$ cat src/rtl/lsu_bridge.sv
// lsu_bridge: multi-cycle load/store unit bridging EX to a valid/ready data bus.
// Define MISALIGN_TRAP_EN to trap misaligned H/W accesses instead of truncating the address.
module lsu_bridge #(
    parameter int unsigned TIMEOUT = 64
) (
    input  logic        clk,
    input  logic        rst,
    input  logic        mem_read,
    input  logic        mem_write,
    input  logic [2:0]  funct3,
    input  logic [31:0] ALU_result,
    input  logic [31:0] rs2_forward,
    output logic [31:0] mem_data,
    output logic        stall,
    output logic        misalign,
    output logic        bus_err,
    output logic        bus_valid,
    input  logic        bus_ready,
    output logic        bus_we,
    output logic [31:0] bus_addr,
    output logic [31:0] bus_wdata,
    output logic [3:0]  bus_wstrb,
    input  logic [31:0] bus_rdata,
    input  logic        bus_rvalid
);

    localparam int unsigned CW = (TIMEOUT > 32'd1) ? $clog2(TIMEOUT) : 1;

    typedef enum logic [1:0] {
        ST_IDLE = 2'd0,
        ST_REQ  = 2'd1,
        ST_WAIT = 2'd2,
        ST_DONE = 2'd3
    } state_e;

    // funct3[1:0] encodes the access size: 00 byte, 01 half, anything else word.
    function automatic logic [3:0] store_strb(input logic [1:0] size, input logic [1:0] off);
        logic [3:0] strb;
        case (size)
            2'b00:   strb = 4'b0001 << off;
            2'b01:   strb = off[1] ? 4'b1100 : 4'b0011;
            default: strb = 4'b1111;
        endcase
        return strb;
    endfunction

    function automatic logic [31:0] store_data(input logic [1:0] size, input logic [31:0] rs2);
        logic [31:0] data;
        case (size)
            2'b00:   data = {4{rs2[7:0]}};
            2'b01:   data = {2{rs2[15:0]}};
            default: data = rs2;
        endcase
        return data;
    endfunction

    function automatic logic [31:0] load_format(input logic [2:0] f3, input logic [1:0] off,
                                                input logic [31:0] rdata);
        logic [7:0]  lane_b;
        logic [15:0] lane_h;
        logic [31:0] result;
        case (off)
            2'b00:   lane_b = rdata[7:0];
            2'b01:   lane_b = rdata[15:8];
            2'b10:   lane_b = rdata[23:16];
            2'b11:   lane_b = rdata[31:24];
            default: lane_b = 8'h00;
        endcase
        lane_h = off[1] ? rdata[31:16] : rdata[15:0];
        case (f3)
            3'b000:  result = {{24{lane_b[7]}}, lane_b};
            3'b001:  result = {{16{lane_h[15]}}, lane_h};
            3'b100:  result = {24'h000000, lane_b};
            3'b101:  result = {16'h0000, lane_h};
            default: result = rdata;
        endcase
        return result;
    endfunction

    state_e      state_q, state_d;
    logic [CW-1:0] cnt_q, cnt_d;
    logic [1:0]  off_q, off_d;
    logic [2:0]  funct3_q, funct3_d;
    logic        bus_valid_q, bus_valid_d;
    logic        bus_we_q, bus_we_d;
    logic [31:0] bus_addr_q, bus_addr_d;
    logic [31:0] bus_wdata_q, bus_wdata_d;
    logic [3:0]  bus_wstrb_q, bus_wstrb_d;
    logic [31:0] mem_data_q, mem_data_d;
    logic        misalign_q, misalign_d;
    logic        bus_err_q, bus_err_d;
    logic        req_s;
    logic        timeout_s;

    assign req_s     = mem_read | mem_write;
    assign timeout_s = (TIMEOUT != 32'd0) && (cnt_q == CW'(TIMEOUT - 32'd1));

`ifdef MISALIGN_TRAP_EN
    logic misaligned_s;

    // Halfwords need an even address, words need a fully aligned one.
    always_comb begin
        if (funct3[1:0] == 2'b01) begin
            misaligned_s = ALU_result[0];
        end else if (funct3[1] == 1'b1) begin
            misaligned_s = (ALU_result[1:0] != 2'b00);
        end else begin
            misaligned_s = 1'b0;
        end
    end
`endif

    // Next-state and next-output logic; stall is the only combinational output.
    always_comb begin
        state_d     = state_q;
        cnt_d       = cnt_q;
        off_d       = off_q;
        funct3_d    = funct3_q;
        bus_valid_d = bus_valid_q;
        bus_we_d    = bus_we_q;
        bus_addr_d  = bus_addr_q;
        bus_wdata_d = bus_wdata_q;
        bus_wstrb_d = bus_wstrb_q;
        mem_data_d  = mem_data_q;
        misalign_d  = 1'b0;
        bus_err_d   = 1'b0;
        stall       = 1'b0;
        case (state_q)
            ST_IDLE: begin
                if (req_s) begin
                    stall       = 1'b1;
                    off_d       = ALU_result[1:0];
                    funct3_d    = funct3;
                    bus_addr_d  = {ALU_result[31:2], 2'b00};
                    // A read beats a simultaneous write; the write is dropped.
                    bus_we_d    = ~mem_read;
                    bus_wdata_d = mem_read ? 32'h0000_0000 : store_data(funct3[1:0], rs2_forward);
                    bus_wstrb_d = mem_read ? 4'b0000 : store_strb(funct3[1:0], ALU_result[1:0]);
                    cnt_d       = {CW{1'b0}};
`ifdef MISALIGN_TRAP_EN
                    if (misaligned_s) begin
                        state_d     = ST_DONE;
                        misalign_d  = 1'b1;
                        bus_valid_d = 1'b0;
                        if (mem_read) begin
                            mem_data_d = 32'h0000_0000;
                        end else begin
                            mem_data_d = mem_data_q;
                        end
                    end else begin
                        state_d     = ST_REQ;
                        bus_valid_d = 1'b1;
                    end
`else
                    state_d     = ST_REQ;
                    bus_valid_d = 1'b1;
`endif
                end else begin
                    state_d = ST_IDLE;
                end
            end
            ST_REQ: begin
                stall = 1'b1;
                if (bus_ready) begin
                    bus_valid_d = 1'b0;
                    cnt_d       = {CW{1'b0}};
                    if (bus_we_q) begin
                        state_d = ST_DONE;
                    end else begin
                        state_d = ST_WAIT;
                    end
                end else if (timeout_s) begin
                    bus_valid_d = 1'b0;
                    mem_data_d  = 32'h0000_0000;
                    bus_err_d   = 1'b1;
                    state_d     = ST_DONE;
                end else begin
                    cnt_d = cnt_q + CW'(1);
                end
            end
            ST_WAIT: begin
                stall = 1'b1;
                if (bus_rvalid) begin
                    mem_data_d = load_format(funct3_q, off_q, bus_rdata);
                    state_d    = ST_DONE;
                end else if (timeout_s) begin
                    mem_data_d = 32'h0000_0000;
                    bus_err_d  = 1'b1;
                    state_d    = ST_DONE;
                end else begin
                    cnt_d = cnt_q + CW'(1);
                end
            end
            ST_DONE: begin
                // The instruction still on the inputs has already been served.
                state_d = ST_IDLE;
            end
            default: begin
                state_d     = ST_IDLE;
                bus_valid_d = 1'b0;
            end
        endcase
    end

    // State and output registers; reset abandons any access in flight.
    always_ff @(posedge clk) begin
        if (rst) begin
            state_q     <= ST_IDLE;
            cnt_q       <= {CW{1'b0}};
            off_q       <= 2'b00;
            funct3_q    <= 3'b000;
            bus_valid_q <= 1'b0;
            bus_we_q    <= 1'b0;
            bus_addr_q  <= 32'h0000_0000;
            bus_wdata_q <= 32'h0000_0000;
            bus_wstrb_q <= 4'b0000;
            mem_data_q  <= 32'h0000_0000;
            misalign_q  <= 1'b0;
            bus_err_q   <= 1'b0;
        end else begin
            state_q     <= state_d;
            cnt_q       <= cnt_d;
            off_q       <= off_d;
            funct3_q    <= funct3_d;
            bus_valid_q <= bus_valid_d;
            bus_we_q    <= bus_we_d;
            bus_addr_q  <= bus_addr_d;
            bus_wdata_q <= bus_wdata_d;
            bus_wstrb_q <= bus_wstrb_d;
            mem_data_q  <= mem_data_d;
            misalign_q  <= misalign_d;
            bus_err_q   <= bus_err_d;
        end
    end

    assign mem_data  = mem_data_q;
    assign misalign  = misalign_q;
    assign bus_err   = bus_err_q;
    assign bus_valid = bus_valid_q;
    assign bus_we    = bus_we_q;
    assign bus_addr  = bus_addr_q;
    assign bus_wdata = bus_wdata_q;
    assign bus_wstrb = bus_wstrb_q;

endmodule

$ cat config.mk
export PLATFORM = ihp-sg13g2
export DESIGN_NAME = lsu_bridge
export DESIGN_NICKNAME = d
export VERILOG_FILES = /design/src/rtl/lsu_bridge.sv
export SDC_FILE = /design/constraint.sdc
export NUM_CORES = 1
export LEC_CHECK = 0
export BUFFER_PORTS_ARGS = -buffer_cell sg13g2_buf_2
export CORE_ASPECT_RATIO = 0.9
export CORE_MARGIN = 18
export CORE_UTILIZATION = 31
export CTS_BUF_LIST = sg13g2_buf_2
export DETAILED_ROUTE_END_ITERATION = 10
export PLACE_DENSITY = 0.54
export SETUP_SLACK_MARGIN = 0.05
export SYNTH_ARGS = -nofsm -noshare
export SYNTH_HDL_FRONTEND = slang
export SYNTH_SLANG_ARGS = --single-unit
$ cat constraint.sdc
create_clock -name clk -period 1.5 [get_ports clk]
set_input_delay 0.3 -clock clk [delete_from_list [all_inputs] [get_ports clk]]
set_output_delay 0.3 -clock clk [all_outputs]
set_load 0.01 [all_outputs]
$ cat ihp-sg13g2_excerpts/config.mk
# Some lines of ihp-sg13g2/config.mk
# A value set with ?= is a default, which the design's own settings replace.
export DONT_USE_CELLS += \
sg13g2_lgcp_1 \
sg13g2_sighold \
sg13g2_slgcp_1 \
sg13g2_dfrbp_2
export MIN_ROUTING_LAYER    ?= Metal2
export MAX_ROUTING_LAYER    ?= Metal5
$ cat ihp-sg13g2_excerpts/tech.lef
# Some lines of ihp-sg13g2/lef/sg13g2_tech.lef
LAYER Metal1
  TYPE ROUTING ;
  DIRECTION HORIZONTAL ;
  PITCH 0.42 ;
  WIDTH 0.16 ;
END Metal1
LAYER Metal2
  TYPE ROUTING ;
  DIRECTION VERTICAL ;
  PITCH 0.48 ;
  WIDTH 0.20 ;
END Metal2
LAYER Metal3
  TYPE ROUTING ;
  DIRECTION HORIZONTAL ;
  PITCH 0.42 ;
  WIDTH 0.20 ;
END Metal3
LAYER Metal4
  TYPE ROUTING ;
  DIRECTION VERTICAL ;
  PITCH 0.48 ;
  WIDTH 0.20 ;
END Metal4
LAYER Metal5
  TYPE ROUTING ;
  DIRECTION HORIZONTAL ;
  PITCH 0.42 ;
  WIDTH 0.20 ;
END Metal5
# Some lines of ihp-sg13g2/lef/sg13g2_stdcell.lef
SITE CoreSite
  CLASS CORE ;
  SIZE 0.48 BY 3.78 ;
END CoreSite
$ cat ihp-sg13g2_excerpts/setRC.tcl
# Some lines of ihp-sg13g2/setRC.tcl
# Resistance in kohm and capacitance in pF, per um of wire. Final timing uses extracted values instead.
set_layer_rc -layer Metal2 -resistance 2.53519E-03 -capacitance 1.69121E-04
set_layer_rc -layer Metal3 -resistance 1.54329E-03 -capacitance 1.82832E-04
set_layer_rc -layer Metal4 -resistance 6.31424E-04 -capacitance 1.66454E-04
set_layer_rc -layer Metal5 -resistance 6.84051E-04 -capacitance 8.57431E-05
set_wire_rc -signal -resistance 2.07259E-03 -capacitance 1.73072E-04
set_wire_rc -clock -resistance 2.48603E-03 -capacitance 1.44812E-04
$ cat ihp-sg13g2_excerpts/cells.lib
/* An excerpt, not the whole library; the values are those that the flow read. Cells: for some kinds
   of gate, the type with the most instances after synthesis of the first run. It also covers part
   of the worst setup path after layout of the first run. Delay tables are given for some arcs of
   that path. Of an arc's conditions, only those that set its delay on the path are kept. Everything
   else is left out. */
/* ihp-sg13g2/lib/sg13g2_stdcell_typ_1p20V_25C.lib */
library (sg13g2_stdcell_typ_1p20V_25C) {
  delay_model : table_lookup;
  capacitive_load_unit (1,pf);
  leakage_power_unit : "1pW";
  time_unit : "1ns";
  voltage_unit : "1V";
  nom_temperature : 25;
  nom_voltage : 1.2;
  operating_conditions (sg13g2_stdcell_typ_1p20V_25C) {
    process : 1;
    temperature : 25;
    voltage : 1.2;
  }
  lu_table_template (TIMING_DELAY_7x7ds1) {
    variable_1 : input_net_transition;
    variable_2 : total_output_net_capacitance;
  }
  cell (sg13g2_a21oi_1) {
    area : 9.072;
    cell_leakage_power : 114.477;
    pin (Y) {
      direction : "output";
      function : "!((A1*A2)+B1)";
      timing () {
        related_pin : "B1";
        timing_sense : negative_unate;
        timing_type : combinational;
        when : "(A1 * !A2)";
        cell_fall (TIMING_DELAY_7x7ds1) {
          index_1 ("0.0186, 0.0966, 0.174, 0.3294, 0.6408, 1.263, 2.5074");
          index_2 ("0.001, 0.0234, 0.039, 0.0648, 0.108, 0.18, 0.3");
          values ( \
            "0.0222611, 0.0743531, 0.10908, 0.166455, 0.262454, 0.422416, 0.68893", \
            "0.0440485, 0.120523, 0.158282, 0.216673, 0.31273, 0.47274, 0.739557", \
            "0.0556424, 0.155019, 0.199287, 0.263072, 0.361697, 0.521813, 0.78804", \
            "0.0705636, 0.206756, 0.263456, 0.340963, 0.451861, 0.618426, 0.885465", \
            "0.0902977, 0.282609, 0.35997, 0.462048, 0.600134, 0.793414, 1.07854", \
            "0.11463, 0.387467, 0.498386, 0.638619, 0.826027, 1.07259, 1.41312", \
            "0.142128, 0.521548, 0.682962, 0.887897, 1.14802, 1.48885, 1.93339" \
          );
        }
      }
    }
    pin (A1) {
      direction : "input";
      capacitance : 0.00301392;
      rise_capacitance : 0.00298592;
      fall_capacitance : 0.00304192;
    }
    pin (A2) {
      direction : "input";
      capacitance : 0.00304949;
      rise_capacitance : 0.00309582;
      fall_capacitance : 0.00300316;
    }
    pin (B1) {
      direction : "input";
      capacitance : 0.00287829;
      rise_capacitance : 0.0029488;
      fall_capacitance : 0.00280779;
    }
  }
  cell (sg13g2_dfrbpq_1) {
    area : 48.9888;
    cell_leakage_power : 510.516;
    pin (Q) {
      direction : "output";
      function : "IQ";
    }
    pin (CLK) {
      direction : "input";
      capacitance : 0.00276968;
      rise_capacitance : 0.00296935;
      fall_capacitance : 0.00253673;
    }
    pin (D) {
      direction : "input";
      capacitance : 0.00141962;
      rise_capacitance : 0.00140953;
      fall_capacitance : 0.00142972;
    }
    pin (RESET_B) {
      direction : "input";
      capacitance : 0.00508666;
      rise_capacitance : 0.00509659;
      fall_capacitance : 0.00507838;
    }
    ff (IQ,IQN) {
      clear : "RESET_B'";
      clocked_on : "CLK";
      next_state : "D";
    }
  }
  cell (sg13g2_nand2_1) {
    area : 7.2576;
    cell_leakage_power : 81.2456;
    pin (Y) {
      direction : "output";
      function : "!(A*B)";
    }
    pin (A) {
      direction : "input";
      capacitance : 0.00288593;
      rise_capacitance : 0.00292764;
      fall_capacitance : 0.00284422;
    }
    pin (B) {
      direction : "input";
      capacitance : 0.00297812;
      rise_capacitance : 0.00309603;
      fall_capacitance : 0.0028602;
    }
  }
  cell (sg13g2_nor4_2) {
    area : 21.7728;
    pin (Y) {
      direction : "output";
      function : "!(A+B+C+D)";
      timing () {
        related_pin : "D";
        timing_sense : negative_unate;
        timing_type : combinational;
        cell_rise (TIMING_DELAY_7x7ds1) {
          index_1 ("0.0186, 0.0966, 0.174, 0.3294, 0.6408, 1.263, 2.5074");
          index_2 ("0.001, 0.0468, 0.078, 0.1296, 0.216, 0.36, 0.6");
          values ( \
            "0.0622659, 0.339914, 0.524625, 0.829638, 1.33947, 2.18925, 3.60652", \
            "0.0865372, 0.365531, 0.550956, 0.856861, 1.36738, 2.21835, 3.6346", \
            "0.10441, 0.392836, 0.578081, 0.88404, 1.39485, 2.24543, 3.66182", \
            "0.129409, 0.45039, 0.636735, 0.941819, 1.453, 2.30386, 3.72115", \
            "0.166101, 0.55329, 0.753328, 1.06395, 1.57442, 2.42375, 3.84058", \
            "0.220015, 0.705173, 0.942359, 1.28658, 1.81679, 2.66525, 4.07752", \
            "0.301002, 0.919793, 1.21571, 1.63282, 2.23821, 3.14494, 4.57077" \
          );
        }
      }
    }
    pin (A) {
      direction : "input";
      capacitance : 0.00575888;
      rise_capacitance : 0.00569235;
      fall_capacitance : 0.0058254;
    }
    pin (B) {
      direction : "input";
      capacitance : 0.00571716;
      rise_capacitance : 0.00569981;
      fall_capacitance : 0.0057345;
    }
    pin (C) {
      direction : "input";
      capacitance : 0.00567206;
      rise_capacitance : 0.00570015;
      fall_capacitance : 0.00564397;
    }
    pin (D) {
      direction : "input";
      capacitance : 0.00553397;
      rise_capacitance : 0.00571868;
      fall_capacitance : 0.00534926;
    }
  }
}
Use of the excerpt's cells after synthesis of the first run --
Instances and area:
- nand2_1 | number 127, area 921.7 µm²
- dfrbpq_1 | number 114, area 5584.7 µm²
- a21oi_1 | number 103, area 934.4 µm²
- types not in the excerpt (30) | number 303, area 3061.1 µm²
- total | number 647, area 10502.0 µm²

Slew, load and delay along the final worst setup path of the first run --
Extracted parasitics: loads include the wires, and delays are computed at the effective capacitance, not at the whole load.
Start of the path: path type flip-flop to output port, clock arrival at the launching flip-flop 0.4098 ns
Arc by arc:
- dfrbpq_2 | pins CLK->Q, transitions rise->fall, input wire delay 0.0000 ns, input transition 0.0485 ns, fanout 5, load 0.0262 pF, cell delay 0.2153 ns, arrival at the output 0.6251 ns
- buf_2 | pins A->X, transitions fall->fall, input wire delay 0.0003 ns, input transition 0.0526 ns, fanout 5, load 0.0206 pF, cell delay 0.1034 ns, arrival at the output 0.7287 ns
- nor4_2 | pins D->Y, transitions fall->rise, input wire delay 0.0001 ns, input transition 0.0439 ns, fanout 2, load 0.0072 pF, cell delay 0.1079 ns, arrival at the output 0.8368 ns
- a21oi_1 | pins B1->Y, transitions rise->fall, input wire delay 0.0000 ns, input transition 0.1238 ns, fanout 1, load 0.0061 pF, cell delay 0.0675 ns, arrival at the output 0.9043 ns
- buf_2 | pins A->X, transitions fall->fall, input wire delay 0.0001 ns, input transition 0.0742 ns, fanout 1, load 0.0160 pF, cell delay 0.1073 ns, arrival at the output 1.0117 ns
At the end point: data arrival time 1.0119 ns, required time 1.2000 ns, slack 0.1881 ns

==> impl_metrics.toml, run 1 <==
[sta]
finalHoldViolations = 0
tightest_slew_ps = 312.8
fin_setup_tns_ps = 0
relSlewSlack_pct = 87.52
drv_fanout = 1
drv_slew = 0
rsz0062_at_grt = "no"
fmax_mhz = 762.2
final.setup_skew_ps = 19.21
setup_viol = 0
setup_ws_ps = 188.1
post-route-period-util_pct = 87.46
post-route-min-period_ps = 1312

[clock_tree]
cts_htree_levels = 5
cts_buffer_depth = 3
path_clk_slew_ps = 50
clock_latency_ps = 420
numCtsBuffers = 49
tritoncts = "done"
root_buffer = "buf_2"
clock-sinks = 114

[global_routing]
antenna_found_initial = 0
gr-total-overflow = 0
grt_max_degree = 17
grt_pass1_vias = 5852
grt_pass1_wl_um = 40820
gr-usage-all-layers_pct = 7.410

[critical_path]
cp.arrival_ps = 1010
slowest_delay_ps = 220
critical_path.cell_chain = "buf_2 -> nor4_2 -> a21oi_1 -> buf_2"
critPathCaptureType = "output pin"
cp_max_fo = 5
path_common_cell = "buf_2"
critPathKind = "flop to output pin"
required_ps = 1200
start_kind = "flop"
cp_slowest_cell = "dfrbpq_2"

[placement]
gp_congestion = 0.5533
dp_slack_ps = 106.3
io_buffer_count = 206
hpwlAfterDp_um = 21960

[logic_synthesis]
synth_area_mm2 = 0.01050
synth_top_area_share_pct = 53.18
ys_warn_count = 1
ys_ff_latch = 114
synth_common_cells = "nand2_1, dfrbpq_1, a21oi_1"
ys.flop_type = "dfrbpq_1"
synthCells = 647
synthTopCellsByArea = "dfrbpq_1, a21oi_1, nand2_1"
yosys.area.top_type = "dfrbpq_1"
synth.distinct_cells = 33
synth_seq_area_share_pct = 53.18
yosysMostFrequentCell = "nand2_1"
avgSynthCellArea_um2 = 16.23

[route]
drc_errors = 0
drt_pass1_iterations = 4
viasPerCell = 5.195
drt_iter0_markers = 283
ant_nets = 0
wire_per_inst_um = 25.90
wl_um = 27900
vias = 5595

[final_layout]
fill_cells = 2112
area_growth_pct = 34.93
drive_gt1_share_pct = 26.18
fin_util_pct = 43.07
diodes = 0
finalNetCount = 1170

[flow_run]
maxCapViolCount = 0

[floorplanning]
io_pins = 210
coreArea_mm2 = 0.03290
row_count = 45
start_util_pct = 31.92
chipHeight_um = 210.6
die_w_um = 230.0
die_area_mm2 = 0.04845
n_tap_cell = 0

[pwr]
power_mw = 6.779
power_density_mw_per_mm2 = 478.3
cellLeakagePower_nw = 1222
irDropWorstVdd_v = 0.01214

[hold_path]
holdCritPathClass = "primary input to flop"

[run_status]
violations = "max-fanout violations"
status = "finished, violations left"
repair_timing:
action | 4_1_cts | 5_1_grt
gates cloned | 0 | 0
endpoints found under the hold margin | 0 | 28
pin swaps | 0 | 2
setup buffers | 0 | 4
hold buffers | 0 | 28
gates resized for setup | 1 | 2
setup endpoints to repair | 1 | 21
area by class of cell:
cell class	instances	area (µm²)	area share, %
timing repair buffer	312	2972	20.97
multi-input combinational	459	4179	29.48
inverter	12	65.32	0.4609
sequential	114	5587	39.42
clock inverter	14	76.20	0.5377
tie	117	849.1	5.992
clock buffer	49	444.5	3.137
layer usage:
layer	vias to the layer above	track usage (%)	wire length (µm)
Metal5	-	0	0
Metal4	0	0	641
Metal3	80	13.00	13020
Metal2	2506	16.95	14240
Metal1	3009	-	-
through the flow:
stage	area [µm²]	instances	hold WS [ps]
after floorplan	11340	762	277.6
after global placement	13140	982	281.6
after detailed placement	13140	982	279.8
after CTS	13680	1045	16.61
after global routing	14170	1077	5.116
final	14170	1077	73.73
worst paths after layout:
path / start / end / slack, ps / cells after the start
max: state_q[0] / stall / 190 / 4
min: ALU_result[2] / bus_addr[2] / 70 / 3
max reg2reg: state_q[1] / mem_data[8] / 190 / 7
min reg2reg: mem_data[4] / mem_data[4] / 290 / 2
report_power, final:
part           internal [mW]  total (mW)  switching, mW
clock network          0.667        1.50          0.828
registers               4.31        4.38         0.0732
logic                  0.400       0.900          0.500
total                   5.38        6.78           1.40
flip-flops by register name, summed over array words and instances, names as in the netlist:
name	cells
bus_wdata	32
mem_data	32
bus_addr	30
cnt_q	6
bus_wstrb	4
funct3_q	3
off_q	2
state_q	2
bus_err	1
bus_valid	1
bus_we	1
placed cells by master, fill, tap and decap left out, types with 3 or more instances in the layout:
cell type,Yosys,routed
a21oi_1,103,103
a22oi_1,42,42
buf_1,27,64
buf_2,21,264
buf_8,2,3
dfrbpq_1,114,113
dlygate4sd3_1,0,28
inv_1,12,26
mux2_1,18,18
nand2_1,127,127
nand2b_1,7,7
nand3_1,10,10
nand3b_1,3,3
nor2_1,55,55
nor2_2,4,4
nor2b_1,24,24
nor3_1,26,26
o21ai_1,24,24
tiehi,1,114
tielo,1,3
cell families (layout without fill, tap and decap cells):
group,count (synthesis),after routing,share of synthesized area (%)
AO/OA/AOI/OAI,172,172,15.72
buffers and inverters,72,387,7.014
flip-flops,114,114,53.18
multiplexers,19,19,3.473
other,2,117,0.1382
AND/OR/NAND/NOR,268,268,20.47
worst max-delay path: cells and delay by family, from the launching register on:
kind,cells,cell delay [ps]
compound gates,1,70
buf+inv,2,210
simple gates,1,110
flops,1,220
Note: power is estimated with default switching activity, not from simulation.
==> run 2: changes to the inputs <==
CTS_CLUSTER_SIZE = 4   (was default)
PLACE_DENSITY = default   (was 0.54)
==> impl_metrics.toml, run 2 (same netlist as run 1, synthesis figures left out) <==
[run_status]
status = "finished, violations left"
violations = "max-fanout violations"

[route]
metal3_length_um = 12420
drc_errors = 0
drt_pass1_iterations = 4
wire_per_inst_um = 25.48
viasPerCell = 5.178
vias = 5571
drt_iter0_markers = 275
wl_metal2_um = 14690
wl_um = 27420
ant_nets = 0
wl_metal4_um = 313

[clock_tree]
path_clk_slew_ps = 50
numCtsBuffers = 49
tritoncts = "done"
cts_buffer_depth = 3
root_buffer = "buf_2"
cts_htree_levels = 5
clock-sinks = 114
clock_latency_ps = 420
post-cts-setup-buffers = 0

[hold_path]
holdCritPathClass = "primary input to flop"
hold_depth = 3

[critical_path]
critPathCaptureType = "flop"
cp.arrival_ps = 1620
critPathKind = "flop to flop"
start_kind = "flop"
required_ps = 1790
cp_max_fo = 7
r2r_cells = 8

[sta]
fin_setup_tns_ps = 0
setup_viol = 0
relSlewSlack_pct = 86.98
post-route-min-period_ps = 1327
post-route-period-util_pct = 88.47
tightest_slew_ps = 326.4
final.setup_skew_ps = 16.00
rsz0062_at_grt = "yes"
drv_fanout = 1
finalHoldViolations = 0
fmax_mhz = 753.6
drv_slew = 0

[pwr]
cellLeakagePower_nw = 1224
power_density_mw_per_mm2 = 480.4
irDropWorstVdd_v = 0.006827

[floorplanning]
die_area_mm2 = 0.04845
coreArea_mm2 = 0.03290
start_util_pct = 31.92
io_pins = 210
die_w_um = 230.0
n_tap_cell = 0
row_count = 45
chipHeight_um = 210.6

[placement]
gp_congestion = 0.5707
dp.cells = 987
io_buffer_count = 206
hpwlAfterDp_um = 21780

[final_layout]
finalNonFillerCells = 1076
diodes = 0
area_growth_pct = 34.79
mostFrequentLayoutCell = "buf_2"
fill_cells = 2133
final_cell_mix = "buf_2, nand2_1, tiehi"
finalNetCount = 1169
drive_gt1_share_pct = 26.39

[global_routing]
grt_pass1_wl_um = 40090
gr-usage-all-layers_pct = 7.243
gr-total-overflow = 0
grt_pass1_vias = 5820
grt_max_degree = 17
antenna_found_initial = 0

[flow_run]
maxCapViolCount = 0
-- run 2: cell count changes in the layout (fill, tap and decap cells not counted), sizes merged --
cell	before	now
dlygate4sd3	28	26
buf	333	334
-- run 2: critical path, stage by stage, from the launching register on --
cell and delay, ps:
dfrbpq_1 270, buf_1 140, nand2b_1 100, o21ai_1 80
a221oi_1 190, buf_8 140, buf_1 150, a22oi_1 100
nand2_1 50
-- run 2: through the flow --
step | power (mW) | hold slack (ps) | area (µm²) | setup slack, ps | utilization, %
after floorplan | 4.926 | 277.6 | 11340 | 403.8 | -
after global placement | 5.284 | 276.9 | 13190 | 97.00 | 40.10
after detailed placement | 5.294 | 280.0 | 13190 | 71.38 | 40.10
after CTS | 6.791 | 18.85 | 13730 | 118.1 | 41.71
after global routing | 7.118 | 1.284 | 14160 | 44.25 | 43.03
final | 6.802 | 60.54 | 14160 | 173.0 | 43.03
-- run 2: worst paths after layout --
check | start | endpoint | slack, ps
setup / recovery | state_q[0] | mem_data[18] | 170
hold / removal | ALU_result[26] | bus_addr[26] | 60
setup reg to reg | state_q[0] | mem_data[18] | 170
hold reg to reg | mem_data[2] | mem_data[2] | 290
-- run 2: metal layers --
| metal | GRT usage (%) | vias up | share of wire [%] |
|---|---|---|---|
| Metal5 | 0 | - | 0 |
| Metal1 | - | 2998 | - |
| Metal2 | 16.89 | 2510 | 54 |
| Metal4 | 0.05279 | 0 | 1.1 |
| Metal3 | 12.40 | 63 | 45 |
-- run 2: timing repair --
item	CTS	global route
hold buffers	0	26
endpoints found under the setup margin	1	15
cloned	0	0
gates resized for setup	1	2
endpoints found under the hold margin	0	26
-- run 2: cell type report --
class	instances	area (µm²)	share of cell area [%]
Timing Repair Buffer	311	2952	20.85
Inverter	12	65.32	0.4614
Tie cell	117	849.1	5.998
Clock inverter	14	76.20	0.5383
Sequential cell	114	5587	39.46
Multi-Input combinational cell	459	4184	29.55
Clock buffer	49	444.5	3.140
-- run 2: power breakdown --
group	total (mW)	internal, mW	switching [mW]
clock	1.52	0.667	0.853
combinational	0.899	0.402	0.497
sequential	4.38	4.31	0.0739
total	6.80	5.38	1.42
==> run 3: changes to the inputs <==
ABC_AREA = 1   (was default)
CORE_UTILIZATION = 25   (was 31)
==> impl_metrics.toml, run 3 <==
[route]
vias = 5788
metal3_length_um = 14710
wl_metal2_um = 14000
ant_nets = 0
wire_per_inst_um = 25.74
viasPerCell = 5.100
wl_um = 29220
drt_pass1_iterations = 4
drc_errors = 0
drt_iter0_markers = 251
wl_metal4_um = 506

[floorplanning]
chipHeight_um = 233.0
die_area_mm2 = 0.05941
die_w_um = 254.9
io_pins = 210
row_count = 51
start_util_pct = 25.62
n_tap_cell = 0
coreArea_mm2 = 0.04210

[sta]
drv_fanout = 1
setup_ws_ps = 181.0
relSlewSlack_pct = 87.23
post-route-min-period_ps = 1319
post-route-period-util_pct = 87.93
finalHoldViolations = 0
rsz0062_at_grt = "no"
fmax_mhz = 758.2
drv_slew = 0
fin_setup_tns_ps = 0
final.setup_skew_ps = 28.32
setup_viol = 0
worst_hold_slack_ps = 83.31
tightest_slew_ps = 320.2

[placement]
dp_slack_ps = 157.8
postPlaceCellArea_mm2 = 0.01367
gp_congestion = 0.5966
dp.cells = 1036
hpwlAfterDp_um = 23420
io_buffer_count = 206

[logic_synthesis]
synth_common_cells = "nand2_1, dfrbpq_1, a21oi_1"
synth.distinct_cells = 30
synth_area_mm2 = 0.01078
synthCells = 688
ys_warn_count = 1
synth_seq_area_share_pct = 51.79
avgSynthCellArea_um2 = 15.68
yosysMostFrequentCell = "nand2_1"
synthTopCellsByArea = "dfrbpq_1, nand2_1, a21oi_1"
yosys.area.top_type = "dfrbpq_1"
ys.flop_type = "dfrbpq_1"
synth_top_area_share_pct = 51.79
ys_ff_latch = 114

[clock_tree]
cts_buffer_depth = 3
tritoncts = "done"
clock_latency_ps = 440
root_buffer = "buf_2"
cts_htree_levels = 5
path_clk_slew_ps = 60
numCtsBuffers = 49
clock-sinks = 114

[final_layout]
mostFrequentLayoutCell = "buf_2"
finalNonFillerCells = 1135
fin_util_pct = 35.05
final_cell_mix = "buf_2, nand2_1, tiehi"
final_area_mm2 = 0.01476
diodes = 0
finalNetCount = 1228
area_growth_pct = 36.83
drive_gt1_share_pct = 30.40

[pwr]
irDropWorstVdd_v = 0.009607
cellLeakagePower_nw = 1763
power_density_mw_per_mm2 = 477.8
power_mw = 7.051

[critical_path]
start_kind = "flop"
critPathCaptureType = "flop"
cp.arrival_ps = 1600
critPathKind = "flop to flop"
cp_max_fo = 8
required_ps = 1780

[global_routing]
grt_max_degree = 17
grt_pass1_wl_um = 42660
grt_pass1_vias = 6160
gr-usage-all-layers_pct = 6.339
gr-total-overflow = 0
antenna_found_initial = 0

[run_status]
status = "finished, violations left"
violations = "max-fanout violations"

[hold_path]
holdCritPathClass = "primary input to flop"

[flow_run]
maxCapViolCount = 0
[run 3: changes by cell type in the layout (fill, tap and decap cells not counted), sizes merged, moves of 6 or more]
| cell | previous run | this run |
|---|---|---|
| o21ai | 24 | 56 |
| a22oi | 42 | 23 |
| nor2 | 59 | 32 |
| nor2b | 26 | 3 |
| dlygate4sd3 | 26 | 32 |
| nand2 | 128 | 165 |
| nand3 | 10 | 35 |
| nor3 | 27 | 2 |
| a21o | 0 | 15 |
| inv | 26 | 74 |
[run 3: final timing paths]
kind                            slack, ps            to  depth (start not counted)           start
worst max-delay path                  180  mem_data[12]                          8      state_q[1]
worst min register to register        310   mem_data[2]                          2     mem_data[2]
worst min-delay path                   80  bus_wdata[4]                          3  rs2_forward[4]
worst max register to register        180  mem_data[12]                          8      state_q[1]
[run 3: final cells by class]
class	instances	area, µm²
clock inverters	14	76.20
multi-input cells	461	4391
flip-flops and latches	114	5588
clock buffers	49	444.5
fillers	2827	27350
tie cells	117	849.1
inverters	60	333.9
repair buffers	320	3074
[run 3: kinds of logic (layout without fill, tap and decap cells)]
group	count (synthesis)	count (layout)	share of synthesized area (%)
compound gates	197	197	19.07
xor+xnor	2	2	0.2692
buf+inv	111	443	7.470
flops	114	114	51.79
mux	15	15	2.524
other cells	2	117	0.1346
simple gates	247	247	18.74
[run 3: critical path, stage by stage (launching register included)]
cell and delay [ps]:
dfrbpq_2 210, inv_1 50, nor2_2 110, nand2_1 90, inv_1 190, buf_1 230, buf_1 130, nand2_1 80
a21oi_2 70
[run 3: timing repair]
item | 4_1_cts | 5_1_grt
resized for setup | 0 | 5
setup buffers | 0 | 4
endpoints found under the hold margin | 1 | 32
setup endpoints to repair | 0 | 1
hold buffers | 1 | 31
[run 3: per-layer routing]
layer,vias up,share of wire (%),track usage (%)
Metal5,-,0,0
Metal4,0,1.7,0
Metal3,64,50,11.84
Metal2,2604,48,13.64
Metal1,3120,-,-
[run 3: power breakdown]
part / internal, mW / switching [mW] / total (mW)
Combinational: 0.461 / 0.610 / 1.07
Sequential: 4.35 / 0.0835 / 4.43
Clock: 0.669 / 0.880 / 1.55
